$ cat src/rtl/muldiv_issue.sv
// muldiv_issue -- issue/hold controller in front of the multicycle mul/div unit.
//
// Accepts one mul/div op from the execute stage and holds its operands on the
// multicycle unit while it runs. It captures the result on mc_ok and presents
// it downstream with a valid/ready handshake. While an op is outstanding it
// stalls the pipeline, and it forwards flush/reset to the unit.
//
// Ports:
//   clk, reset          clock, synchronous active-high reset
//   flush               pipeline flush (any state -> IDLE, result discarded)
//   in_valid/in_ready   op handshake from execute; in_a, in_b, in_type operands
//   mc_valid, mc_a, mc_b, mc_type, mc_flush   drive to multicycle unit
//   mc_c, mc_ok         result / completion from multicycle unit
//   out_valid/out_ready result handshake; out_data result
//   stall               pipeline hold request
//
// Optional feature: define MULDIV_DIV0_FAST_EN to complete divide-by-zero ops
// directly (IDLE -> DONE) without launching the multicycle unit.

package muldiv_issue_pkg;
    typedef enum logic [3:0] {
        MULT_MUL, MULT_MULH, MULT_MULHU, MULT_MULHSU, MULT_MULW,
        MULT_DIV, MULT_DIVU, MULT_DIVW, MULT_DIVUW,
        MULT_REM, MULT_REMU, MULT_REMW, MULT_REMUW
    } mult_t;
endpackage

module muldiv_issue
    import muldiv_issue_pkg::*;
(
    input  logic        clk,
    input  logic        reset,
    input  logic        flush,
    input  logic        in_valid,
    output logic        in_ready,
    input  logic [63:0] in_a,
    input  logic [63:0] in_b,
    input  mult_t       in_type,
    output logic        mc_valid,
    output logic [63:0] mc_a,
    output logic [63:0] mc_b,
    output mult_t       mc_type,
    output logic        mc_flush,
    input  logic [63:0] mc_c,
    input  logic        mc_ok,
    output logic        out_valid,
    output logic [63:0] out_data,
    input  logic        out_ready,
    output logic        stall
);

    localparam logic [1:0] IDLE = 2'd0;
    localparam logic [1:0] BUSY = 2'd1;
    localparam logic [1:0] DONE = 2'd2;

    logic [1:0]  state_q;
    logic [63:0] op_a_q;
    logic [63:0] op_b_q;
    mult_t       op_type_q;
    logic [63:0] res_q;
    logic        accept;
    logic        div0_fast;
    logic [63:0] div0_res;

    // Flush and reset both block acceptance in the same cycle.
    assign in_ready  = (state_q == IDLE) & ~reset & ~flush;
    assign accept    = in_valid & in_ready;
    assign stall     = (state_q != IDLE) | accept;

    assign mc_valid  = (state_q == BUSY);
    assign mc_a      = op_a_q;
    assign mc_b      = op_b_q;
    assign mc_type   = op_type_q;
    assign mc_flush  = flush | reset;

    assign out_valid = (state_q == DONE);
    assign out_data  = res_q;

`ifdef MULDIV_DIV0_FAST_EN
    // Divide-by-zero results follow the RISC-V convention: quotient all ones,
    // remainder equals the dividend (W forms sign-extend the low word).
    always_comb begin
        div0_fast = 1'b0;
        div0_res  = '1;
        case (in_type)
            MULT_DIV, MULT_DIVU: begin
                div0_fast = (in_b == '0);
            end
            MULT_DIVW, MULT_DIVUW: begin
                div0_fast = (in_b[31:0] == '0);
            end
            MULT_REM, MULT_REMU: begin
                div0_fast = (in_b == '0);
                div0_res  = in_a;
            end
            MULT_REMW, MULT_REMUW: begin
                div0_fast = (in_b[31:0] == '0);
                div0_res  = {{32{in_a[31]}}, in_a[31:0]};
            end
            default: ;
        endcase
    end
`else
    assign div0_fast = 1'b0;
    assign div0_res  = '0;
`endif

    always_ff @(posedge clk) begin
        if (reset) begin
            state_q   <= IDLE;
            op_a_q    <= '0;
            op_b_q    <= '0;
            op_type_q <= MULT_MUL;
            res_q     <= '0;
        end else if (flush) begin
            state_q <= IDLE;
            res_q   <= '0;
        end else begin
            case (state_q)
                IDLE: begin
                    if (accept) begin
                        op_a_q    <= in_a;
                        op_b_q    <= in_b;
                        op_type_q <= in_type;
                        if (div0_fast) begin
                            res_q   <= div0_res;
                            state_q <= DONE;
                        end else begin
                            state_q <= BUSY;
                        end
                    end
                end
                BUSY: begin
                    if (mc_ok) begin
                        res_q   <= mc_c;
                        state_q <= DONE;
                    end
                end
                DONE: begin
                    if (out_ready) state_q <= IDLE;
                end
                default: state_q <= IDLE;
            endcase
        end
    end

endmodule

$ cat config.mk
export PLATFORM = asap7
export DESIGN_NAME = muldiv_issue
export DESIGN_NICKNAME = d
export VERILOG_FILES = /design/src/rtl/muldiv_issue.sv
export SDC_FILE = /design/constraint.sdc
export NUM_CORES = 1
export LEC_CHECK = 0
export BUFFER_PORTS_ARGS = -buffer_cell BUFx2_ASAP7_75t_R
export CAP_MARGIN = 10
export CORE_ASPECT_RATIO = 1.1
export CORE_MARGIN = 0.5
export CORE_UTILIZATION = 50
export CORNER = TC
export DETAILED_ROUTE_END_ITERATION = 10
export PLACE_DENSITY = 0.82
export REMOVE_ABC_BUFFERS = 1
export SLEW_MARGIN = 20
export SYNTH_ARGS = -nofsm -noshare
export SYNTH_HDL_FRONTEND = slang
export SYNTH_SLANG_ARGS = --single-unit
$ cat constraint.sdc
# times in ps, capacitances in fF
create_clock -name clk -period 220 [get_ports clk]
set_input_delay 22 -clock clk [delete_from_list [all_inputs] [get_ports clk]]
set_output_delay 22 -clock clk [all_outputs]
set_load 1 [all_outputs]
# After elaboration in Yosys (flattened, before gate mapping)
# Cells that the tools add are included.
[word_totals] inputBits=202 wordCells=27 romBits=0 n_memories=0 regBits=198 out_inout_bits=201 latchBits=0 ramBits=0
[op_classes] n_addsub=0 n_eq_ne=5 n_reduce_logical=6 mux=4 shifts=0 div_mod_pow=0 multipliers=0 order_cmp=0 bitwise=7
[ops] cell="2-to-1 mux 2 bit" n=3
[ops] cell="case mux 2 bit (3 select lines)" n=1
[ops] cell="AND reduction 3 bit" n=2
[ops] cell="inequality test 2 x 1 -> 1 bit (second input constant)" n=2
[ops] cell="AND 1 bit" n=3
[ops] cell="== test 2 x 1 -> 1 bit (second input constant)" n=1
[ops] cell="== test 2 bit (second input constant)" n=1
[ops] cell="logical NOT 2 bit" n=1
[ops] cell="inequality test 2 bit (second input constant)" n=1
[ops] cell="inverter 1 bit" n=2
[ops] cell="bitwise OR 1 bit" n=2
[ops] cell="AND reduction 2 bit" n=1
[ops] cell="nonzero test 2 bit" n=1
[ops] cell="OR reduction 2 bit" n=1

# Logic depth before layout (Yosys ltp)
# Gate-level depths: netlist of the first run.
[logic_depth] depth_word=6 mapped_depth=6 ltp_nobuf=3

# Worst setup path after synthesis of the first run
# No wires, ideal clock.
[synth_path] path_kind="register to register" startpoint="register state_q[1]" endpoint="register op_a_q[35], in the netlist mc_a[35]" n_path_buf=2 stages_incl_launch_ff=6 arrival_time_ps=192.3 synth_period_minus_slack_ps=209.9 setup_time_ps=17.6 slack_ps=10.1 t_required_ps=202.4 cell_sequence="DFFHQNx1 > AND2x4 > BUFx6f > BUFx3 > AND4x1 > AO21x2"
[synth_via] elab_chain_cells=5
[synth_rtl] item="start, declared" line_no="56" source="logic [1:0] state_q;"
[synth_rtl] item="start signal, assigned" line_no="110" source="state_q <= IDLE;"
[synth_rtl] item="start signal, assigned" line_no="116" source="state_q <= IDLE;"
[synth_rtl] item="start signal, assigned" line_no="127" source="state_q <= DONE;"
[synth_rtl] item="logical NOT 2 bit *" line_no="66, 119"
[synth_rtl] item="AND 1 bit (2 in a row)" line_no="66" source="assign in_ready = (state_q == IDLE) & ~reset & ~flush;"
[synth_rtl] item="AND 1 bit" line_no="67" source="assign accept = in_valid & in_ready;"
[synth_rtl] item="AND reduction 3 bit (no source line) *"
[synth_rtl] item="end signal, assigned" line_no="122" source="op_a_q <= in_a;"
[synth_rtl] item="end, declared" line_no="57" source="logic [63:0] op_a_q;"
# Mark *: on every way between the ends. The rest lies on a longest branch, timed or not.
# A chain may end at the register's enable or synchronous reset.

# Worst setup path in the final report of the first run
[layout_path] startpoint="register state_q[0]" endpoint="output port in_ready"
[layout_via] elab_chain_cells=3
[layout_rtl] item="logical NOT 2 bit" line_no="66"
[layout_rtl] item="AND 1 bit (2 in a row)" line_no="66"
[layout_rtl] item="end, declared" line_no="35" source="output logic in_ready,"
# Every way passes these cells.

==> metrics.md, run 1 <==
| Metric | Value |
|---|---|
| Worst hold endpoint | out_data[50] |
| Worst Path Buf+Inv | 2 |
| Post-DRT Antenna Nets | 0 |
| Min-delay src | mc_c[50] |
| Final hold vios | 0 |
| CP max stage delay | 65 ps |
| Die Width | 16.4 um |
| Antenna diodes | 0 |
| R2R cell count | 9 |
| Reg2reg setup slack | -49 ps |
| First-pass GRT wire length | 6320 um |
| Area Overhead vs Synth | 58.2% |
| Worst skew pair latency | 86 ps |
| Violated checks | negative setup slack |
| Setup WS pre-CTS | -2.45 ps |
| Hpwl dp | 2250 um |
| Post-synthesis cell type count | 19 |
| Critical path's slowest cell | DFFHQNx2 |
| Layout Nets | 2040 |
| Worst hold path depth | 4 |
| DR vias/cell | 7.25 |
| Clk sinks | 198 |
| HP Class | input pin to flop |
| WL final | 4900 um |
| Number of global-route vias before repair | 12400 |
| Relative slew slack | 53.7% |
| Min setup slack post-route | -52.9 ps |
| Worst setup path class | flop to output port |
| Clock-pin transition on the worst setup and hold timing paths | 17 ps |
| Peak supply drop | 7.68 mV |
| CP Launch Type | flop |
| Largest fanout on the critical path | 6 |
| Pre-antenna DRT Iters | 4 |
| Final worst-path cycle share | 124% |
| Initial Utilization | 50.7% |
| Setup TNS | -5806 ps |
| Syn_area_per_cell | 0.124 um^2 |
| Final setup fails | 201 |
| RR Startpoint | state_q[0] |
| Chip height | 17.9 um |
| Via count | 14300 |
| Initial DRC Count | 191 |
| Worst r2r dst | mc_a[35] |
| Setup crit end kind | output port |
| Fillers | 851 |
| Max Cap Viol | 0 |
| CP Cell Sequence | AND2x6 -> BUFx24 -> AND2x4 -> BUFx6f |
| Die area | 292 um^2 |
| PD cells | 12700 nW/um^2 |
| Yosys warns | 1 |
| Family with the most delay on the worst path | flip-flops |
| Placed Area | 158 um^2 |
| Cell Rows | 62 |
| Max Fclk | 3660 MHz |
| WP depth | 4 |
| Core box area | 256 um^2 |
| Ports | 403 |
| Share of layout cells above drive strength 1 | 60.4% |
| RD Place Congestion | 0.595 |
| CTS Buf Count | 17 |
| CTS tree | built |
| WP data arrival | 251 ps |
| Largest net degree at the start of global routing | 63 |
| Crit path from | state_q[0] |
| Maximum level of the CTS H-tree | 4 |
| Sequential-to-total area share from yosys stat | 44.5% |
| GRT Util Overall | 16.8% |
| # DRC | 0 |
| Synth Instances | 1045 |
| Final worst path period need | 273 ps |
| Status | finished, violations left |
| Synth Register Bits | 198 |
| Longest Clk Path Bufs | 2 |
| Synthesized cell area | 130 um^2 |
| Final Max Tran Viols | 0 |
| Root Driver | BUFx4 |
| Setup Skew | 6.47 ps |
| Worst Tran Pin Value | 148 ps |
| DR WL/cell | 2.48 um |
| Port Buffers | 402 |
| Unrepaired setup endpoints after global routing | yes |
| Leak | 221 nW |
| Critical Path RT | 198 ps |
| Final Cell Area | 205 um^2 |
| Global route total overflow | 0 |
## sequential cells by signal (all words and copies together) (netlist names)
register and count:
mc_a 64, mc_b 64, mc_type 4, out_data 64, state_q 2
## routing by layer
| metal | vias up | global-route usage, % | routed length [um] |
|---|---|---|---|
| M2 | 7213 | 35.5 | 1380 |
| M7 | - | 0 | 0 |
| M3 | 1734 | 35.2 | 2460 |
| M4 | 298 | 6.62 | 825 |
| M5 | 0 | 4.27 | 231 |
| M6 | 0 | 0 | 0 |
| M1 | 5079 | - | - |
## Yosys cell counts (all sizes together)
cell type	n	area [um^2]
AND3	3	0.262
OA21	1	0.102
OA211	64	7.46
AND4	132	13.5
INV	201	8.81
AO21	133	13.5
NAND3	1	0.292
NOR2	133	11.7
DFFHQN	198	57.7
AND2	5	0.496
BUF	109	9.21
NAND2	1	0.0875
OR4	64	6.53
## worst max path at each step
stage,slack (ps),end
after detailed placement,-2,stall
after global routing,-63,stall
after CTS,-54,in_ready
final,-53,in_ready
after floorplan,-384,mc_a[0]
after global placement,-1,stall
## timing repair
action,in CTS,in global routing
gates cloned,10,23
hold endpoints to repair,197,52
pin swaps,78,10
setup buffers,19,16
setup endpoints to repair,35,200
gates resized for setup,59,72
hold buffers,312,75
## kinds of logic after synthesis
kind of cell           synth area share [%]
AOI/OAI and AO/OA                      16.2
and+or+nand+nor                        25.3
buffers and inverters                  13.9
DFF                                    44.5
## cell type report
class / instances / area (um^2) / area share, %
flip-flops and latches: 198 / 57.8 / 28.2
clock inverters: 6 / 0.583 / 0.284
repair buffers: 883 / 74.8 / 36.5
clock buffers: 26 / 5.15 / 2.51
well taps: 124 / 3.62 / 1.76
multi-input cells: 537 / 54.2 / 26.5
inverters: 201 / 8.89 / 4.34
## tightest hold or removal path, stage by stage
cell and delay, ps:
BUFx2 13, BUFx2 16, OR4x1 13, OA211x2 22
## stage by stage
step / hold slack, ps / instances / utilization (%) / total power [W]
floorplan: 35.2 / 936 / - / 0.00135
global placement: 58.6 / 1492 / 61.8 / 0.00153
detailed placement: 58.6 / 1492 / 61.8 / 0.00153
CTS: -19.4 / 1863 / 75.4 / 0.00252
global route: -1.02 / 1975 / 80.2 / 0.00264
finish: 3.59 / 1975 / 80.2 / 0.00260
## cell usage in the layout (no fill, tap or decap), types with 2 or more instances in the layout
cell type	instances
AND2x4	3
AND3x1	2
AND4x1	132
AO21x1	8
AO21x2	125
BUFx10	21
BUFx12f	26
BUFx16f	5
BUFx2	785
BUFx24	4
BUFx3	22
BUFx4	2
BUFx4f	9
BUFx6f	33
DFFHQNx1	197
INVx1	198
INVx3	2
INVx4	2
INVx5	2
INVx6	2
NOR2x1	132
OA211x2	64
OR4x1	64
## report_power, final
part           total, W  internal, W  leakage (nW)  switching, W
Clock          0.000909     0.000495          8.34      0.000414
Sequential      0.00116      0.00113          44.0     0.0000335
Combinational  0.000535     0.000307           169      0.000227
No activity file was read; power rests on OpenSTA's default activity.
==> run 2: changes to the inputs <==
--- a/config.mk
+++ b/config.mk
@@ -7,12 +7,14 @@
 export LEC_CHECK = 0
 export BUFFER_PORTS_ARGS = -buffer_cell BUFx2_ASAP7_75t_R
 export CAP_MARGIN = 10
+export CELL_PAD_IN_SITES_DETAIL_PLACEMENT = 1
+export CELL_PAD_IN_SITES_GLOBAL_PLACEMENT = 2
 export CORE_ASPECT_RATIO = 1.1
-export CORE_MARGIN = 0.5
-export CORE_UTILIZATION = 50
+export CORE_MARGIN = 1
+export CORE_UTILIZATION = 30
 export CORNER = TC
 export DETAILED_ROUTE_END_ITERATION = 10
-export PLACE_DENSITY = 0.82
+export PLACE_DENSITY_LB_ADDON = 0.1
 export REMOVE_ABC_BUFFERS = 1
 export SLEW_MARGIN = 20
 export SYNTH_ARGS = -nofsm -noshare
==> run 2 against run 1 <==
Net effect:
- the flow still finishes with violations (negative setup slack)
- register-to-register slack improved by 4 ps
- clock skew increased by 0.90 ps
- global-route usage decreased by 6.5 points
- combinational power decreased by 6.2%
- sequential power about the same
- routed wire length decreased by 4.5%
- first-iteration DRC count decreased by 20%
- critical path depth increased by 5
- clock-buffer cell count increased by 4
- cell count decreased by 0.66%
- cell area decreased by 0.94%
- worst setup slack improved by 7.1 ps
- critical path type is now flop to flop
- largest cell class unchanged
==> metrics.md, run 2 (same netlist as run 1, synthesis figures left out) <==
| Metric | Value |
|---|---|
| Status | finished, violations left |
| Violated checks | negative setup slack |
| Number of global-route vias before repair | 12000 |
| Power share of the clock group | 41.5% |
| Most frequent cells in the layout | BUFx2, INVx1, DFFHQNx1 |
| R2R cell count | 9 |
| Final hold vios | 0 |
| Sw power | 0.000680 W |
| Maximum level of the CTS H-tree | 4 |
| Largest fanout on the critical path | 6 |
| Peak supply drop | 7.50 mV |
| Ports | 403 |
| Min setup slack post-route | -45.8 ps |
| Setup crit end kind | flop |
| Cell Rows | 80 |
| First-pass GRT wire length | 6680 um |
| Core box area | 427 um^2 |
| DR WL/cell | 2.38 um |
| Unrepaired setup endpoints after global routing | yes |
| Max Fclk | 3760 MHz |
| Leak | 216 nW |
| Worst Tran Pin Value | 213 ps |
| Setup Skew | 7.37 ps |
| PnR Total Power | 0.00285 W |
| DR vias/cell | 6.46 |
| Final worst path period need | 266 ps |
| RD Place Congestion | 0.555 |
| CP max stage delay | 64 ps |
| Part of the power in registers | 40.9% |
| CP Cell Sequence | BUFx3 -> BUFx6f -> INVx4 -> BUFx6f -> AND3x4 -> BUFx6f -> BUFx6f -> BUFx6f -> OA211x2 |
| PD cells | 14000 nW/um^2 |
| Critical Path RT | 287 ps |
| Relative slew slack | 33.3% |
| Final Max Tran Viols | 0 |
| Max Cap Viol | 0 |
| Port Buffers | 402 |
| Chip height | 23.8 um |
| Final worst-path cycle share | 121% |
| Post-DRT Antenna Nets | 0 |
| CP Launch Type | flop |
| # DRC | 0 |
| Reg2reg setup slack | -46 ps |
| Share of layout cells above drive strength 1 | 59.3% |
| Area Overhead vs Synth | 56.7% |
| WL final | 4680 um |
| Final setup fails | 199 |
| Internal power | 0.00217 W |
| Longest Clk Path Bufs | 2 |
| Critical path's slowest cell | DFFHQNx2 |
| Initial Utilization | 30.4% |
| Antenna diodes | 0 |
| Layout Nets | 1991 |
| Worst hold margin | 5.77 ps |
| Die Width | 21.8 um |
| Clock-pin transition on the worst setup and hold timing paths | 15 ps |
| Largest net degree at the start of global routing | 133 |
| CTS tree | built |
| Worst skew pair latency | 81 ps |
| RR Startpoint | state_q[0] |
| Worst setup path class | flop to flop |
| Hpwl dp | 2870 um |
| Worst hold path depth | 4 |
| Min-delay src | mc_c[44] |
| CTS Buf Count | 17 |
| Worst hold endpoint | out_data[44] |
| Post-Route Utilization | 47.6% |
| Pre-antenna DRT Iters | 4 |
| HP Class | input pin to flop |
| Die area | 519 um^2 |
| Clk sinks | 198 |
| Most used cell, CP | BUFx6f |
| Global route total overflow | 0 |
| Switching share of power | 23.9% |
| Root Driver | BUFx8 |
| WP data arrival | 333 ps |
| Worst r2r dst | out_data[30] |
| Initial DRC Count | 153 |
| GRT Util Overall | 10.3% |
| Via count | 12700 |
| Comb pwr share | 17.7% |
| Most common cell after layout, fill and taps aside | BUFx2 |
-- run 2: cell count changes in the layout (fill, tap and decap cells not counted), sizes merged --
cell and delta:
BUF -45, INV -4
-- run 2: final cells by class --
type                            instances  area [um^2]
Fill cell                            3050          224
Timing Repair Buffer                  834         69.7
Sequential cell                       198         57.8
Multi-Input combinational cell        537         54.2
Inverter                              201         8.88
Clock buffer                           30         7.77
Tap cell                              160         4.67
Clock inverter                          2        0.146
-- run 2: worst max-delay path: cells and delay by family (launching register included) --
family          cells  cell delay [ps]
flops               1               64
simple gates        1               35
compound gates      1               25
buf+inv             7              123
-- run 2: what timing repair did --
item / CTS / global route
setup buffers: 13 / 16
endpoints found under the hold margin: 198 / 38
resized for setup: 50 / 79
pin swaps: 33 / 27
hold buffers: 317 / 34
gates cloned: 10 / 15
setup endpoints to repair: 23 / 196
-- run 2: worst max-delay path by stage --
| stage | startpoint | end | slack (ps) |
|---|---|---|---|
| after floorplan | state_q[0] | mc_a[0] | -384 |
| after global placement | state_q[0] | out_data[24] | 4 |
| after detailed placement | state_q[0] | mc_a[46] | 4 |
| after CTS | state_q[0] | stall | -55 |
| after global routing | state_q[0] | stall | -56 |
| final | state_q[0] | out_data[30] | -46 |
-- run 2: through the flow --
stage	setup TNS (ps)	instances	area, um^2	setup WS [ps]
2_1_floorplan	-68990	936	120	-384
3_3_place_gp	0	1527	159	3.61
3_5_place_dp	0	1527	159	3.59
4_1_cts	-3984	1899	194	-55.0
5_1_grt	-5981	1962	203	-56.0
6_report	-4903	1962	203	-45.8
-- run 2: layer usage --
layer	vias up	wire length (um)	GRT usage [%]
M1	4981	-	-
M2	6691	1840	22.4
M3	793	2090	19.1
M4	210	532	5.80
M5	0	217	3.41
M6	0	0	0
M7	-	0	0
-- run 2: power groups by stage --
stage               registers, W  logic, W  clock network, W
finish                   0.00116  0.000502           0.00118
global route             0.00116  0.000527           0.00123
CTS                      0.00116  0.000463           0.00119
detailed placement       0.00120  0.000344                 0
global placement         0.00120  0.000345                 0
floorplan                0.00120  0.000152                 0
==> run 3: changes to the inputs <==
--- a/config.mk
+++ b/config.mk
@@ -16,6 +16,7 @@
 export DETAILED_ROUTE_END_ITERATION = 10
 export PLACE_DENSITY_LB_ADDON = 0.1
 export REMOVE_ABC_BUFFERS = 1
+export SKIP_CTS_REPAIR_TIMING = 1
 export SLEW_MARGIN = 20
 export SYNTH_ARGS = -nofsm -noshare
 export SYNTH_HDL_FRONTEND = slang
==> run 3 against run 2 <==
Net effect:
- the run ends with negative hold slack, negative setup slack unresolved
- clock skew increased by 0.52 ps
- cell count is 3.3% lower
- via count down 3.0%
- register-to-register slack gained 18 ps
- worst hold slack worse by 15 ps
- critical path depth down 5
- non-clock buffer count fell by 64
- sequential cell count unchanged
- critical path type is now flop to output port
- critical endpoint is now out_valid
==> metrics.md, run 3 (same netlist as run 1, synthesis figures left out) <==
| Metric | Value |
|---|---|
| Min setup slack post-route | -59.9 ps |
| Maximum level of the CTS H-tree | 4 |
| Worst hold margin | -9.73 ps |
| Core box area | 427 um^2 |
| CP Launch Type | flop |
| Initial Utilization | 30.4% |
| PnR Total Power | 0.00281 W |
| Final hold vios | 16 |
| Setup TNS | -1975 ps |
| Final setup fails | 152 |
| Largest net degree at the start of global routing | 133 |
| Setup crit end kind | output port |
| Peak supply drop | 7.41 mV |
| Final Max Tran Viols | 0 |
| Ports | 403 |
| Via count | 12300 |
| Final worst-path cycle share | 127% |
| Fin cells | 1898 |
| Post-DRT Antenna Nets | 0 |
| Leak | 202 nW |
| Layout Nets | 1927 |
| Area Overhead vs Synth | 50.9% |
| Worst skew pair latency | 82 ps |
| Status | finished, violations left |
| Placed cells | 1527 |
| RD Place Congestion | 0.555 |
| Antenna diodes | 0 |
| Max Fclk | 3570 MHz |
| Worst Tran Pin Value | 269 ps |
| Most frequent cells in the layout | BUFx2, INVx1, DFFHQNx1 |
| Number of global-route vias before repair | 10200 |
| Die Width | 21.8 um |
| Share of layout cells above drive strength 1 | 57.8% |
| WL final | 4520 um |
| Worst setup path class | flop to output port |
| Final Cell Area | 196 um^2 |
| CTS tree | built |
| Clock-pin transition on the worst setup and hold timing paths | 14 ps |
| Setup Skew | 7.89 ps |
| Initial DRC Count | 171 |
| Final worst path period need | 280 ps |
| Port Buffers | 402 |
| Hpwl dp | 2870 um |
| CTS Buf Count | 17 |
| Die area | 519 um^2 |
| WP data arrival | 258 ps |
| Critical Path RT | 198 ps |
| DR vias/cell | 6.48 |
| Placed Area | 159 um^2 |
| # DRC | 0 |
| Root Driver | BUFx8 |
| Clk sinks | 198 |
| Pre-antenna DRT Iters | 4 |
| WL M4 | 540 um |
| Global route total overflow | 0 |
| Chip height | 23.8 um |
| Setup WS pre-CTS | 3.59 ps |
| Max Cap Viol | 0 |
| Most common cell after layout, fill and taps aside | BUFx2 |
| GRT Util Overall | 9.39% |
| M3 routed WL | 1990 um |
| First-pass GRT wire length | 6010 um |
| Unrepaired setup endpoints after global routing | yes |
| Wl on M2 | 1780 um |
| HP Class | input pin to flop |
| DR WL/cell | 2.38 um |
| Longest Clk Path Bufs | 2 |
| Largest fanout on the critical path | 34 |
| Relative slew slack | 16.0% |
| Cell Rows | 80 |
| Violated checks | negative hold slack, negative setup slack |
| PD cells | 14400 nW/um^2 |
run 3: final timing paths:
path,depth (start not counted),endpoint,slack (ps),from
max,4,out_valid,-60,state_q[0]
min reg2reg,2,mc_a[37],74,mc_a[37]
min,3,out_data[60],-10,mc_c[60]
max reg2reg,4,mc_b[5],-28,state_q[0]
run 3: layer usage:
metal	vias to the layer above	track usage, %	part of all wire [%]
M5	0	4.22	4.6
M4	208	7.03	12
M3	732	15.6	44
M7	-	0	0
M6	0	0	0
M1	4853	-	-
M2	6501	20.1	39
run 3: critical path, stage by stage, from the launching register on:
cell and delay [ps]:
DFFHQNx2 61, BUFx3 28, BUFx16f 24, AND2x4 29
BUFx2 19
run 3: through the flow:
stage	utilization (%)	hold WS [ps]
floorplan	-	35.2
global placement	37.3	57.9
detailed placement	37.3	58.6
CTS	39.1	-32.8
global route	45.8	-11.9
finish	45.8	-9.73
run 3: power by group:
part | internal [W] | leakage [nW] | switching, W
registers | 0.00113 | 44.0 | 0.0000291
logic | 0.000266 | 146 | 0.000202
clock network | 0.000740 | 12.2 | 0.000436
total | 0.00214 | 202 | 0.000667
run 3: area by class of cell:
class | instances | area, um^2
fill | 3030 | 231
timing repair buffer | 770 | 62.2
sequential | 198 | 57.8
multi-input combinational | 537 | 54.2
inverter | 201 | 8.86
clock buffer | 30 | 7.77
tap | 160 | 4.67
clock inverter | 2 | 0.146
